[src/rtl/dmem_arbiter.sv]
// Shares the single data-memory port between the CPU MEM stage and a debug requester.
// Serialises accesses, stalls the CPU while its access is pending and returns read data.
module dmem_arbiter #(
  parameter int ADDR_W    = 32,
  parameter int DATA_W    = 32,
  parameter int RD_LAT    = 1,
  parameter int CPU_BURST = 4
) (
  input  logic              clk,
  input  logic              rstn,
  input  logic              cpu_rd,
  input  logic              cpu_wr,
  input  logic [ADDR_W-1:0] cpu_addr,
  input  logic [2:0]        cpu_amp,
  input  logic [DATA_W-1:0] cpu_wdata,
  output logic [DATA_W-1:0] cpu_rdata,
  output logic              cpu_stall,
  input  logic              dbg_req,
  input  logic              dbg_we,
  input  logic [ADDR_W-1:0] dbg_addr,
  input  logic [2:0]        dbg_amp,
  input  logic [DATA_W-1:0] dbg_wdata,
  output logic              dbg_ack,
  output logic [DATA_W-1:0] dbg_rdata,
  output logic              mem_re,
  output logic              mem_we,
  output logic [ADDR_W-1:0] mem_addr,
  output logic [2:0]        mem_amp,
  output logic [DATA_W-1:0] mem_wdata,
  input  logic [DATA_W-1:0] mem_rdata
);

  localparam int              BW        = $clog2(CPU_BURST + 1);
  localparam logic [BW-1:0]   BURST_MAX = BW'(CPU_BURST);
  localparam logic [1:0]      WAIT_INIT = (RD_LAT > 1) ? 2'(RD_LAT - 2) : 2'd0;

  typedef enum logic [1:0] {
    S_IDLE  = 2'd0,
    S_ISSUE = 2'd1,
    S_WAIT  = 2'd2,
    S_DONE  = 2'd3
  } state_t;

  state_t            state_q, state_d;
  logic              mem_re_q, mem_re_d;
  logic              mem_we_q, mem_we_d;
  logic [ADDR_W-1:0] mem_addr_q, mem_addr_d;
  logic [2:0]        mem_amp_q, mem_amp_d;
  logic [DATA_W-1:0] mem_wdata_q, mem_wdata_d;
  logic              wr_q, wr_d;
  logic              owner_dbg_q, owner_dbg_d;
  logic              last_dbg_q, last_dbg_d;
  logic [BW-1:0]     burst_q, burst_d;
  logic [1:0]        wait_q, wait_d;
  logic              dbg_ack_q, dbg_ack_d;
  logic [DATA_W-1:0] cpu_rdata_q, cpu_rdata_d;
  logic [DATA_W-1:0] dbg_rdata_q, dbg_rdata_d;

  logic cpu_req_s;
  logic grant_cpu_s;
  logic grant_dbg_s;
  logic cpu_done_s;
  logic rd_done_s;

  assign cpu_req_s  = cpu_rd | cpu_wr;
  assign cpu_done_s = (state_q == S_DONE) && !owner_dbg_q;
  assign rd_done_s  = (state_q == S_DONE) && !wr_q;

  assign cpu_stall = cpu_req_s & ~cpu_done_s;
  assign cpu_rdata = (rd_done_s && !owner_dbg_q) ? mem_rdata : cpu_rdata_q;
  assign dbg_rdata = (rd_done_s && owner_dbg_q) ? mem_rdata : dbg_rdata_q;
  assign dbg_ack   = dbg_ack_q;
  assign mem_re    = mem_re_q;
  assign mem_we    = mem_we_q;
  assign mem_addr  = mem_addr_q;
  assign mem_amp   = mem_amp_q;
  assign mem_wdata = mem_wdata_q;

  // Round-robin arbitration, biased toward the CPU for up to CPU_BURST grants in a row.
  always_comb begin
    grant_cpu_s = 1'b0;
    grant_dbg_s = 1'b0;
    if (state_q == S_IDLE) begin
      if (cpu_req_s && dbg_req) begin
        if (last_dbg_q || (burst_q < BURST_MAX)) begin
          grant_cpu_s = 1'b1;
        end else begin
          grant_dbg_s = 1'b1;
        end
      end else if (cpu_req_s) begin
        grant_cpu_s = 1'b1;
      end else if (dbg_req) begin
        grant_dbg_s = 1'b1;
      end else begin
        grant_cpu_s = 1'b0;
      end
    end else begin
      grant_dbg_s = 1'b0;
    end
  end

  // Next-state, winner-field latch, completion and read-capture logic.
  always_comb begin
    state_d     = state_q;
    mem_re_d    = mem_re_q;
    mem_we_d    = mem_we_q;
    mem_addr_d  = mem_addr_q;
    mem_amp_d   = mem_amp_q;
    mem_wdata_d = mem_wdata_q;
    wr_d        = wr_q;
    owner_dbg_d = owner_dbg_q;
    last_dbg_d  = last_dbg_q;
    wait_d      = wait_q;
    dbg_ack_d   = dbg_ack_q;
    cpu_rdata_d = cpu_rdata_q;
    dbg_rdata_d = dbg_rdata_q;

    if (!dbg_req || grant_dbg_s) begin
      burst_d = '0;
    end else if (grant_cpu_s && (burst_q != BURST_MAX)) begin
      burst_d = burst_q + BW'(1);
    end else begin
      burst_d = burst_q;
    end

    case (state_q)
      S_IDLE: begin
        if (grant_cpu_s) begin
          state_d     = S_ISSUE;
          mem_addr_d  = cpu_addr;
          mem_amp_d   = cpu_amp;
          mem_wdata_d = cpu_wdata;
          wr_d        = cpu_wr;
          mem_we_d    = cpu_wr;
          mem_re_d    = ~cpu_wr;
          owner_dbg_d = 1'b0;
          last_dbg_d  = 1'b0;
        end else if (grant_dbg_s) begin
          state_d     = S_ISSUE;
          mem_addr_d  = dbg_addr;
          mem_amp_d   = dbg_amp;
          mem_wdata_d = dbg_wdata;
          wr_d        = dbg_we;
          mem_we_d    = dbg_we;
          mem_re_d    = ~dbg_we;
          owner_dbg_d = 1'b1;
          last_dbg_d  = 1'b1;
        end else begin
          state_d = S_IDLE;
        end
      end
      S_ISSUE: begin
        mem_re_d = 1'b0;
        mem_we_d = 1'b0;
        if (!wr_q && (RD_LAT > 1)) begin
          state_d = S_WAIT;
          wait_d  = WAIT_INIT;
        end else begin
          state_d   = S_DONE;
          dbg_ack_d = owner_dbg_q;
        end
      end
      S_WAIT: begin
        if (wait_q == 2'd0) begin
          state_d   = S_DONE;
          dbg_ack_d = owner_dbg_q;
        end else begin
          wait_d = wait_q - 2'd1;
        end
      end
      S_DONE: begin
        state_d   = S_IDLE;
        dbg_ack_d = 1'b0;
        if (!wr_q && owner_dbg_q) begin
          dbg_rdata_d = mem_rdata;
        end else if (!wr_q) begin
          cpu_rdata_d = mem_rdata;
        end else begin
          cpu_rdata_d = cpu_rdata_q;
        end
      end
      default: begin
        state_d   = S_IDLE;
        mem_re_d  = 1'b0;
        mem_we_d  = 1'b0;
        dbg_ack_d = 1'b0;
      end
    endcase
  end

  // State registers; reset aborts any access in flight and makes the CPU win the first tie.
  always_ff @(posedge clk or negedge rstn) begin
    if (!rstn) begin
      state_q     <= S_IDLE;
      mem_re_q    <= 1'b0;
      mem_we_q    <= 1'b0;
      mem_addr_q  <= '0;
      mem_amp_q   <= 3'd0;
      mem_wdata_q <= '0;
      wr_q        <= 1'b0;
      owner_dbg_q <= 1'b0;
      last_dbg_q  <= 1'b1;
      burst_q     <= '0;
      wait_q      <= 2'd0;
      dbg_ack_q   <= 1'b0;
      cpu_rdata_q <= '0;
      dbg_rdata_q <= '0;
    end else begin
      state_q     <= state_d;
      mem_re_q    <= mem_re_d;
      mem_we_q    <= mem_we_d;
      mem_addr_q  <= mem_addr_d;
      mem_amp_q   <= mem_amp_d;
      mem_wdata_q <= mem_wdata_d;
      wr_q        <= wr_d;
      owner_dbg_q <= owner_dbg_d;
      last_dbg_q  <= last_dbg_d;
      burst_q     <= burst_d;
      wait_q      <= wait_d;
      dbg_ack_q   <= dbg_ack_d;
      cpu_rdata_q <= cpu_rdata_d;
      dbg_rdata_q <= dbg_rdata_d;
    end
  end

endmodule
[config.mk]
export PLATFORM = asap7
export DESIGN_NAME = dmem_arbiter
export DESIGN_NICKNAME = d
export VERILOG_FILES = /design/src/rtl/dmem_arbiter.sv
export SDC_FILE = /design/constraint.sdc
export NUM_CORES = 1
export LEC_CHECK = 0
export BUFFER_PORTS_ARGS = -buffer_cell BUFx4_ASAP7_75t_R
export CAP_MARGIN = 10
export CORE_ASPECT_RATIO = 0.5
export CORE_UTILIZATION = 51
export CORNER = TC
export DETAILED_ROUTE_END_ITERATION = 10
export PLACE_DENSITY = 0.94
export RECOVER_POWER = 25
export SYNTH_ARGS = -nofsm -noshare
export SYNTH_HDL_FRONTEND = slang
export SYNTH_SLANG_ARGS = --single-unit
export TNS_END_PERCENT = 5
[constraint.sdc]
# times in ps, capacitances in fF
create_clock -name clk -period 310 [get_ports clk]
set_input_delay 0 -clock clk [delete_from_list [all_inputs] [get_ports clk]]
set_output_delay 0 -clock clk [all_outputs]
set_load 0.5 [all_outputs]
==> metrics.txt, run 1 <==
status finished, violations left; failing checks setup timing; maximum clock rate 2.88 GHz; ant diodes 0; Routed WL per cell 2.84 µm; via count 12300; Post-Syn Area 99.9 µm²; critical path arrival 347 ps; maximum vdd ir drop 8.29 mV; Synth area leaders DFFASRHQNx1 (55%), OA211x2 (8.1%), OR4x1 (6.9%), NAND2x1 (6.6%), NOR2x1 (6.1%); Clock Latency Late Sink 86 ps; Core Rows 36; # fillers 417; Final Hold Fails 0; full die area 259 µm²; Clk pin slew, worst setup/hold paths 16 ps; placed inst area 137 µm²; max_cap viols 0; initial core utilization 52.1%; First-pass DRT Iterations 4; vias in the first global route 9509; Synth area leader DFFASRHQNx1; die height 11.9 µm; Post-Syn Instances 657; core region area 192 µm²; DRT iter0 DRCs 371; power per cell area 21300 mW/mm²; Synth Warn # 1; H-tree levels 4; Crit Path Class reg2out; HPWL after DPL 2.02 mm; Slew headroom 21.1%; asr flop ratio synth 100%; fin cells 1642; worst-margin pin slew 253 ps; clock tree from TritonCTS done; worst-path maximum fanout 8; Hold Crit Class in2reg; Finished Core Util 93.0%; crit start category flop; Leak 141 nW; Final min period 347 ps; final hold slack 0.369 ps; share of layout cells above drive strength 1 58.3%; Via density 7.50; Req. time, crit path 310 ps; CTS sink count 144; post-route clock period utilization 112%; Clock Skew 6.05 ps; Yosys cell types 24; Root Driver BUFx4; grt ovf 0; Cells after DPL 1141; flop and latch count out of synthesis 144; most frequent cells in the layout BUFx2 (459), BUFx4 (300), DFFASRHQNx1 (144), TIEHIx1 (144), INVx1 (81); RSZ-0062 raised after global routing yes; Layout area overhead 78.4%; Post-synth top flop DFFASRHQNx1; final-report max-slew violation count 0; Ports 307; DRC 0; Setup crit end kind output pin; Post-DRT Antenna Nets 0; Synth Area per Inst 0.152 µm²; largest net degree at the start of global routing 68; Synth top area share 54.7%; final worst slack -36.8 ps; first-pass GRT wire length 5.03 mm; Seq/Total Area, Yosys 54.7%; Post-Route WL 4.66 mm; nets@finish 1729; Final Cell Area 178 µm²; total CTS buffers 17; clk buf depth 2; total track usage 15.5%; commonest non-fill, non-tap cell in the layout BUFx2; # port buffers 306; final setup violation count 128; die span in x 21.8 µm; GP Congestion 0.615
-- state kept, by name (all words and copies together) (netlist names) --
| signal | flops |
|---|---|
| mem_amp | 3 |
| mem_addr | 32 |
| burst_q | 3 |
| dbg_ack | 1 |
| wait_q | 2 |
| last_dbg_q | 1 |
| mem_we | 1 |
| state_q | 2 |
| wr_q | 1 |
| owner_dbg_q | 1 |
| mem_re | 1 |
| cpu_rdata_q | 32 |
| dbg_rdata_q | 32 |
| mem_wdata | 32 |
-- cell usage after synthesis (all sizes together) (2+ instances only) --
master and instances:
AO21 67, OA211 69, BUF 53, AO32 2
INV 81, NOR2 70, NAND2 75, AND3 6
DFFASRHQN 144, OR3 2, OR4 68, OR2 3
OA21 7, OA31 2
-- final cells by class --
class / instances / area [µm²] / area share [%]
inverters: 81 / 3.54 / 1.99
well taps: 72 / 2.10 / 1.18
tie cells: 144 / 6.30 / 3.54
multi-input cells: 378 / 37.4 / 21.0
clock buffers: 22 / 4.26 / 2.39
repair buffers: 791 / 69.0 / 38.8
clock inverters: 10 / 0.889 / 0.499
flip-flops and latches: 144 / 54.6 / 30.6
-- timing repair --
item / 4_1_cts / 5_1_grt
resized for setup: 26 / 24
pin swaps: 2 / 1
cloned: 4 / 2
hold endpoints to repair: 187 / 81
setup endpoints to repair: 64 / 84
setup buffers: 4 / 4
hold buffers: 239 / 216
-- through the flow --
stage | setup TNS, ps | total power [W] | worst slack, ps
finish | -2962 | 0.00380 | -36.8
global route | -3032 | 0.00386 | -40.9
CTS | -642 | 0.00344 | -13.6
detailed placement | 0 | 0.00266 | 33.9
global placement | 0 | 0.00263 | 39.3
floorplan | 0 | 0.00203 | 26.8
-- worst max-delay path: stages, from the launching register on --
cell	delay, ps
DFFASRHQNx1	71
BUFx6f	27
NOR2x2	14
AND3x4	41
BUFx6f	31
NOR2x1	13
AO21x1	28
BUFx4	29
-- final timing paths --
path / end / slack, ps / from / cells after the start
max: dbg_rdata[28] / -37 / state_q[1]$_DFFE_PN0P_ / 7
min: cpu_rdata_q[18]$_DFFE_PN0P_ / 0.4 / mem_rdata[18] / 5
max reg2reg: mem_addr[9]$_DFFE_PN0P_ / -30 / state_q[1]$_DFFE_PN0P_ / 8
min reg2reg: wait_q[1]$_DFFE_PN0P_ / 67 / wait_q[1]$_DFFE_PN0P_ / 1
max in group asynchronous: last_dbg_q$_DFFE_PN1P_ / 161 / rstn / 5
min in group asynchronous: cpu_rdata_q[6]$_DFFE_PN0P_ / 22 / rstn / 5
-- routing by layer --
| metal | wire length (µm) | GRT usage (%) | up-vias |
|---|---|---|---|
| M4 | 744 | 4.52 | 406 |
| M6 | 0 | 0.0943 | 0 |
| M2 | 1090 | 29.8 | 6183 |
| M1 | - | - | 3878 |
| M7 | 0 | 0.529 | - |
| M5 | 407 | 8.28 | 0 |
| M3 | 2420 | 33.3 | 1842 |
-- logic make-up (layout without fill, tap and decap cells) --
group                     count (synthesis)  after routing  synth area share, %
AOI/OAI and AO/OA                       150            150                 15.7
xor gates and xnor gates                  1              1                0.161
buffers and inverters                   134            904                 8.44
and+or+nand+nor                         227            227                 21.0
other                                     1            144               0.0438
DFF                                     144            144                 54.7
-- where the power goes --
group / total, W / switching (W) / internal (W)
registers: 0.00112 / 0.000199 / 0.000918
logic: 0.00213 / 0.000872 / 0.00126
clock network: 0.000552 / 0.000254 / 0.000298
total: 0.00380 / 0.00133 / 0.00248
Power figures use the tool's default switching activity.
==> inputs of run 2 (changes only) <==
PLACE_DENSITY = 0.88   (was 0.94)
==> run 2 against run 1 <==
The run still ends with setup timing unresolved. Worst setup slack better by 4.9 ps. Non-clock buffer count rose by 9. Sequential cell count stayed put. Combinational power is 2% lower. Sequential power about the same. Clock skew increased by 0.35 ps. Total power shrank 2.1%. Maximum frequency rose by 1.4%. Clock power decreased by 3.8%.
==> metrics.txt, run 2 (synthesis gave the netlist of run 1 again) <==
CP max stage cell DFFASRHQNx1; nets@finish 1738; First-pass DRT Iterations 6; core region area 192 µm²; share of layout cells above drive strength 1 58.2%; crit start category flop; WHS Endpoint cpu_rdata_q[27]$_DFFE_PN0P_; Layout area overhead 78.4%; flop2flop setup slack -16 ps; die span in x 21.8 µm; Worst R2R Start state_q[1]$_DFFE_PN0P_; Final Hold Fails 0; commonest non-fill, non-tap cell in the layout BUFx2; min-delay src mem_rdata[27]; worst-margin pin slew 266 ps; maximum vdd ir drop 7.58 mV; Req. time, crit path 310 ps; Slew headroom 16.9%; ant diodes 0; slowest stage delay, CP 66 ps; FF-to-FF End mem_wdata[2]$_DFFE_PN0P_; Post-Route WL 4.41 mm; total track usage 15.5%; status finished, violations left; Setup crit end kind output pin; GP Congestion 0.589; full die area 259 µm²; Final Cell Area 178 µm²; most frequent cells in the layout BUFx2 (466), BUFx4 (293), DFFASRHQNx1 (144), TIEHIx1 (144), INVx1 (81); RSZ-0062 raised after global routing yes; die height 11.9 µm; Crit Path Class reg2out; critical path depth 7; maximum clock rate 2.92 GHz; failing checks setup timing; H-tree levels 4; Hold Crit Class in2reg; placed inst area 137 µm²; Core Rows 36; final worst slack -31.9 ps; Worst Path Buf+Inv 3; pre-CTS WS 32.7 ps; max_cap viols 0; DRC 0; CTS sink count 144; crit path cell chain BUFx6f -> NOR2x2 -> AND3x4 -> BUFx16f -> NOR2x1 -> AO21x1 -> BUFx4; Leak 141 nW; # port buffers 306; fin cells 1648; initial core utilization 52.1%; worst-path maximum fanout 16; Clock Skew 6.40 ps; critical path arrival 342 ps; Clock Latency Late Sink 86 ps; Clk pin slew, worst setup/hold paths 18 ps; via count 11900; final-report max-slew violation count 0; post-route clock period utilization 110%; total chip power 0.00372 W; vias in the first global route 9586; clock tree from TritonCTS done; Root Driver BUFx4; power per cell area 20900 mW/mm²; CP delay by family, top buffers and inverters; Finished Core Util 93.0%; Via density 7.23; first-pass GRT wire length 5.02 mm; total CTS buffers 17; Ports 307; Final min period 342 ps; clk buf depth 2; Cells after DPL 1143; DRT iter0 DRCs 305; worst reg-to-reg path cell count 6; # fillers 501; largest net degree at the start of global routing 69; Post-DRT Antenna Nets 0; final setup violation count 100; grt ovf 0; Routed WL per cell 2.68 µm; Hold Path Depth 5; HPWL after DPL 1.99 mm
[run 2: cell count changes in the layout (fill, tap and decap cells not counted), moves of 4 or more]
cell	delta
BUFx4f	+7
INVx4	-4
NOR2x1	+5
BUFx4	-7
BUFx2	+7
BUFx6f	+7
NOR2x2	-5
[run 2: worst register-to-register path: cells and delay by family (launching register included)]
kind                   cells  stage delay (ps)
and+or+nand+nor            1               73
AOI/OAI and AO/OA          3              126
DFF                        1               65
buffers and inverters      2               53
[run 2: worst max-delay path by stage]
stage                                 from  slack, ps                  endpoint
detailed placement  state_q[0]$_DFFE_PN0P_         33             cpu_rdata[19]
CTS                 state_q[1]$_DFFE_PN0P_        -17              cpu_rdata[3]
finish              state_q[0]$_DFFE_PN0P_        -32             dbg_rdata[21]
floorplan           state_q[1]$_DFFE_PN0P_         27  mem_addr[22]$_DFFE_PN0P_
global route        state_q[0]$_DFFE_PN0P_        -34              cpu_rdata[8]
global placement    state_q[0]$_DFFE_PN0P_         39             cpu_rdata[17]
[run 2: layout make-up]
cell class	instances	area (µm²)	area share, %
flip-flops and latches	144	54.6	30.6
tie cells	144	6.30	3.53
well taps	72	2.10	1.18
clock buffers	22	4.23	2.37
clock inverters	7	0.627	0.352
inverters	81	3.54	1.99
multi-input cells	378	37.1	20.8
repair buffers	800	69.6	39.1
[run 2: power by group]
group | internal (W) | leakage [nW] | switching, W
clock network | 0.000291 | 7.00 | 0.000240
registers | 0.000918 | 24.8 | 0.000188
logic | 0.00124 | 109 | 0.000847
[run 2: timing repair]
item	CTS	global route
pin swaps	2	1
setup endpoints to repair	64	84
setup buffers	4	2
endpoints found under the hold margin	258	76
cloned	7	1
gates resized for setup	43	7
hold buffers	238	224
[run 2: metrics by stage]
step | TNS, ps | hold WS (ps)
2_1_floorplan | 0 | -26.7
5_1_grt | -2216 | -0.832
3_3_place_gp | 0 | 18.7
3_5_place_dp | 0 | 18.3
4_1_cts | -807 | -46.8
6_report | -1772 | 0.615
[run 2: routing by layer]
metal	wire length, µm	global-route usage (%)	vias up
M1	-	-	3893
M2	1060	30.3	6075
M3	2340	34.3	1580
M4	646	4.37	366
M5	359	7.16	2
M6	0	0	0
M7	0	0	-
==> inputs of run 3 (changes only) <==
CORE_UTILIZATION = 52   (was 51)
CTS_BUF_LIST = BUFx8_ASAP7_75t_R   (was default)
PLACE_DENSITY = 0.89   (was 0.88)
==> run 3 against run 2 <==
The run ends with slew limit, setup timing unresolved. Critical path depth is the same. Worst hold slack improved by 0.55 ps. First-iteration DRC count is 11% higher. Clock skew shrank 1.8 ps. Clock power fell by 13%. Clock-buffer cell count shrank 2. Register-to-register slack better by 9 ps. Total power fell by 7.2%. Global-route usage increased by 0.80 points. Critical path type is now reg2reg.
==> metrics.txt, run 3 (synthesis gave the netlist of run 1 again) <==
status finished, violations left; failing checks slew limit, setup timing; final hold slack 1.16 ps; Worst R2R Start state_q[0]$_DFFE_PN0P_; min-delay src dbg_req; Clock Skew 4.60 ps; die span in x 21.6 µm; worst-margin pin slew 382 ps; Final Hold Fails 0; Ports 307; Layout area overhead 64.2%; Req. time, crit path 366 ps; M2 wire length 883 µm; Via density 7.09; ant diodes 0; Setup crit end kind flop; flop2flop setup slack -7 ps; max_cap viols 0; Final min period 317 ps; Core Rows 35; share of layout cells above drive strength 1 52.6%; vias in the first global route 9755; largest net degree at the start of global routing 82; die height 11.8 µm; FF-to-FF End mem_addr[10]$_DFFE_PN0P_; Routed WL per cell 2.48 µm; Leak 127 nW; full die area 255 µm²; clk buf depth 2; Post-DRT Antenna Nets 0; worst-path maximum fanout 68; # port buffers 306; initial core utilization 54.1%; worst reg-to-reg path cell count 7; nets@finish 1548; DRC 0; clock tree from TritonCTS done; grt ovf 0; RSZ-0062 raised after global routing yes; via count 10300; Clock Latency Late Sink 63 ps; Crit Path Class reg2reg; final worst slack -7.17 ps; Post-Route WL 3.62 mm; core region area 185 µm²; maximum vdd ir drop 7.41 mV; first-pass GRT wire length 5.16 mm; GP Congestion 0.581; commonest non-fill, non-tap cell in the layout BUFx4; busiest grt layer M3; CTS sink count 144; final-report max-slew violation count 82; final setup violation count 25; HPWL after DPL 1.96 mm; Hold Path Depth 4; post-route clock period utilization 102%; crit start category flop; M3 GRT Util 36.8%; power per cell area 21100 mW/mm²; First-pass DRT Iterations 4; DRT iter0 DRCs 339; Root Driver BUFx8; # fillers 572; most frequent cells in the layout BUFx4 (305), BUFx2 (276), DFFASRHQNx1 (144), TIEHIx1 (144), INVx1 (82); M4 usage 4.67%; critical path arrival 373 ps; H-tree levels 4; Slew headroom -19.2%; M3 wire len 1.94 mm; Clk pin slew, worst setup/hold paths 17 ps; Hold Crit Class in2reg; total CTS buffers 17; WHS Endpoint burst_q[1]$_DFFE_PN0P_; total track usage 16.3%; GRT M2 Usage 30.3%; maximum clock rate 3.15 GHz; Finished Core Util 88.8%; routed wl M4 483 µm
## run 3: cell count changes in the layout (fill, tap and decap cells not counted), sizes merged
cell / change
BUF: -192
INV: +5
## run 3: area by class of cell
| type | count | area (µm²) | share of cell area [%] |
|---|---|---|---|
| Tie cell | 144 | 6.30 | 3.84 |
| Timing Repair Buffer | 610 | 55.7 | 34.0 |
| Sequential cell | 144 | 54.6 | 33.3 |
| Clock inverter | 12 | 1.04 | 0.631 |
| Tap cell | 70 | 2.04 | 1.24 |
| Clock buffer | 20 | 3.50 | 2.13 |
| Inverter | 81 | 3.54 | 2.16 |
| Multi-Input combinational cell | 378 | 37.3 | 22.7 |
## run 3: how the worst max path moves through the flow
| stage | slack (ps) | to | start | cells past startpoint |
|---|---|---|---|---|
| 5_1_grt | -9 | mem_addr[2]$_DFFE_PN0P_ | state_q[0]$_DFFE_PN0P_ | 8 |
| 3_3_place_gp | 30 | mem_re$_DFFE_PN0P_ | state_q[1]$_DFFE_PN0P_ | 6 |
| 4_1_cts | 3 | dbg_rdata[9] | state_q[0]$_DFFE_PN0P_ | 7 |
| 2_1_floorplan | 27 | mem_addr[22]$_DFFE_PN0P_ | state_q[1]$_DFFE_PN0P_ | 7 |
| 6_report | -7 | mem_addr[10]$_DFFE_PN0P_ | state_q[0]$_DFFE_PN0P_ | 7 |
| 3_5_place_dp | 27 | mem_re$_DFFE_PN0P_ | state_q[1]$_DFFE_PN0P_ | 6 |
## run 3: routing by layer
metal	part of all wire [%]	vias up
M7	0	-
M6	0	0
M1	-	3516
M3	54	1266
M2	24	5268
M4	13	291
M5	8.6	0
## run 3: through the flow
stage / setup TNS (ps) / std cells / power [W] / area, µm² / worst slack, ps
after global placement: 0 / 1140 / 0.00264 / 137 / 30.2
after CTS: 0 / 1418 / 0.00333 / 160 / 3.06
after global routing: -337 / 1459 / 0.00353 / 164 / -8.55
after detailed placement: 0 / 1140 / 0.00267 / 137 / 27.4
final: -54.2 / 1459 / 0.00345 / 164 / -7.17
after floorplan: 0 / 800 / 0.00203 / 106 / 26.8
## run 3: what timing repair did
| item | in CTS | in global routing |
|---|---|---|
| setup buffers | 4 | 3 |
| resized for setup | 25 | 15 |
| hold buffers | 238 | 36 |
| endpoints found under the hold margin | 172 | 35 |
| setup endpoints to repair | 64 | 99 |
| pin swaps | 0 | 5 |
| cloned | 4 | 2 |
## run 3: worst max-delay path, cell delays in order, from the launching register on
cell         delay (ps)
DFFASRHQNx1          63
BUFx6f               23
BUFx3                27
NAND2x1              16
BUFx10               35
OR4x1                54
OA211x2              40
BUFx2                20
## run 3: power breakdown
part	internal, W	leakage (nW)	switching, W
combinational	0.00114	95.8	0.000759
clock	0.000236	5.98	0.000228
sequential	0.000918	24.8	0.000176
total	0.00229	127	0.00116
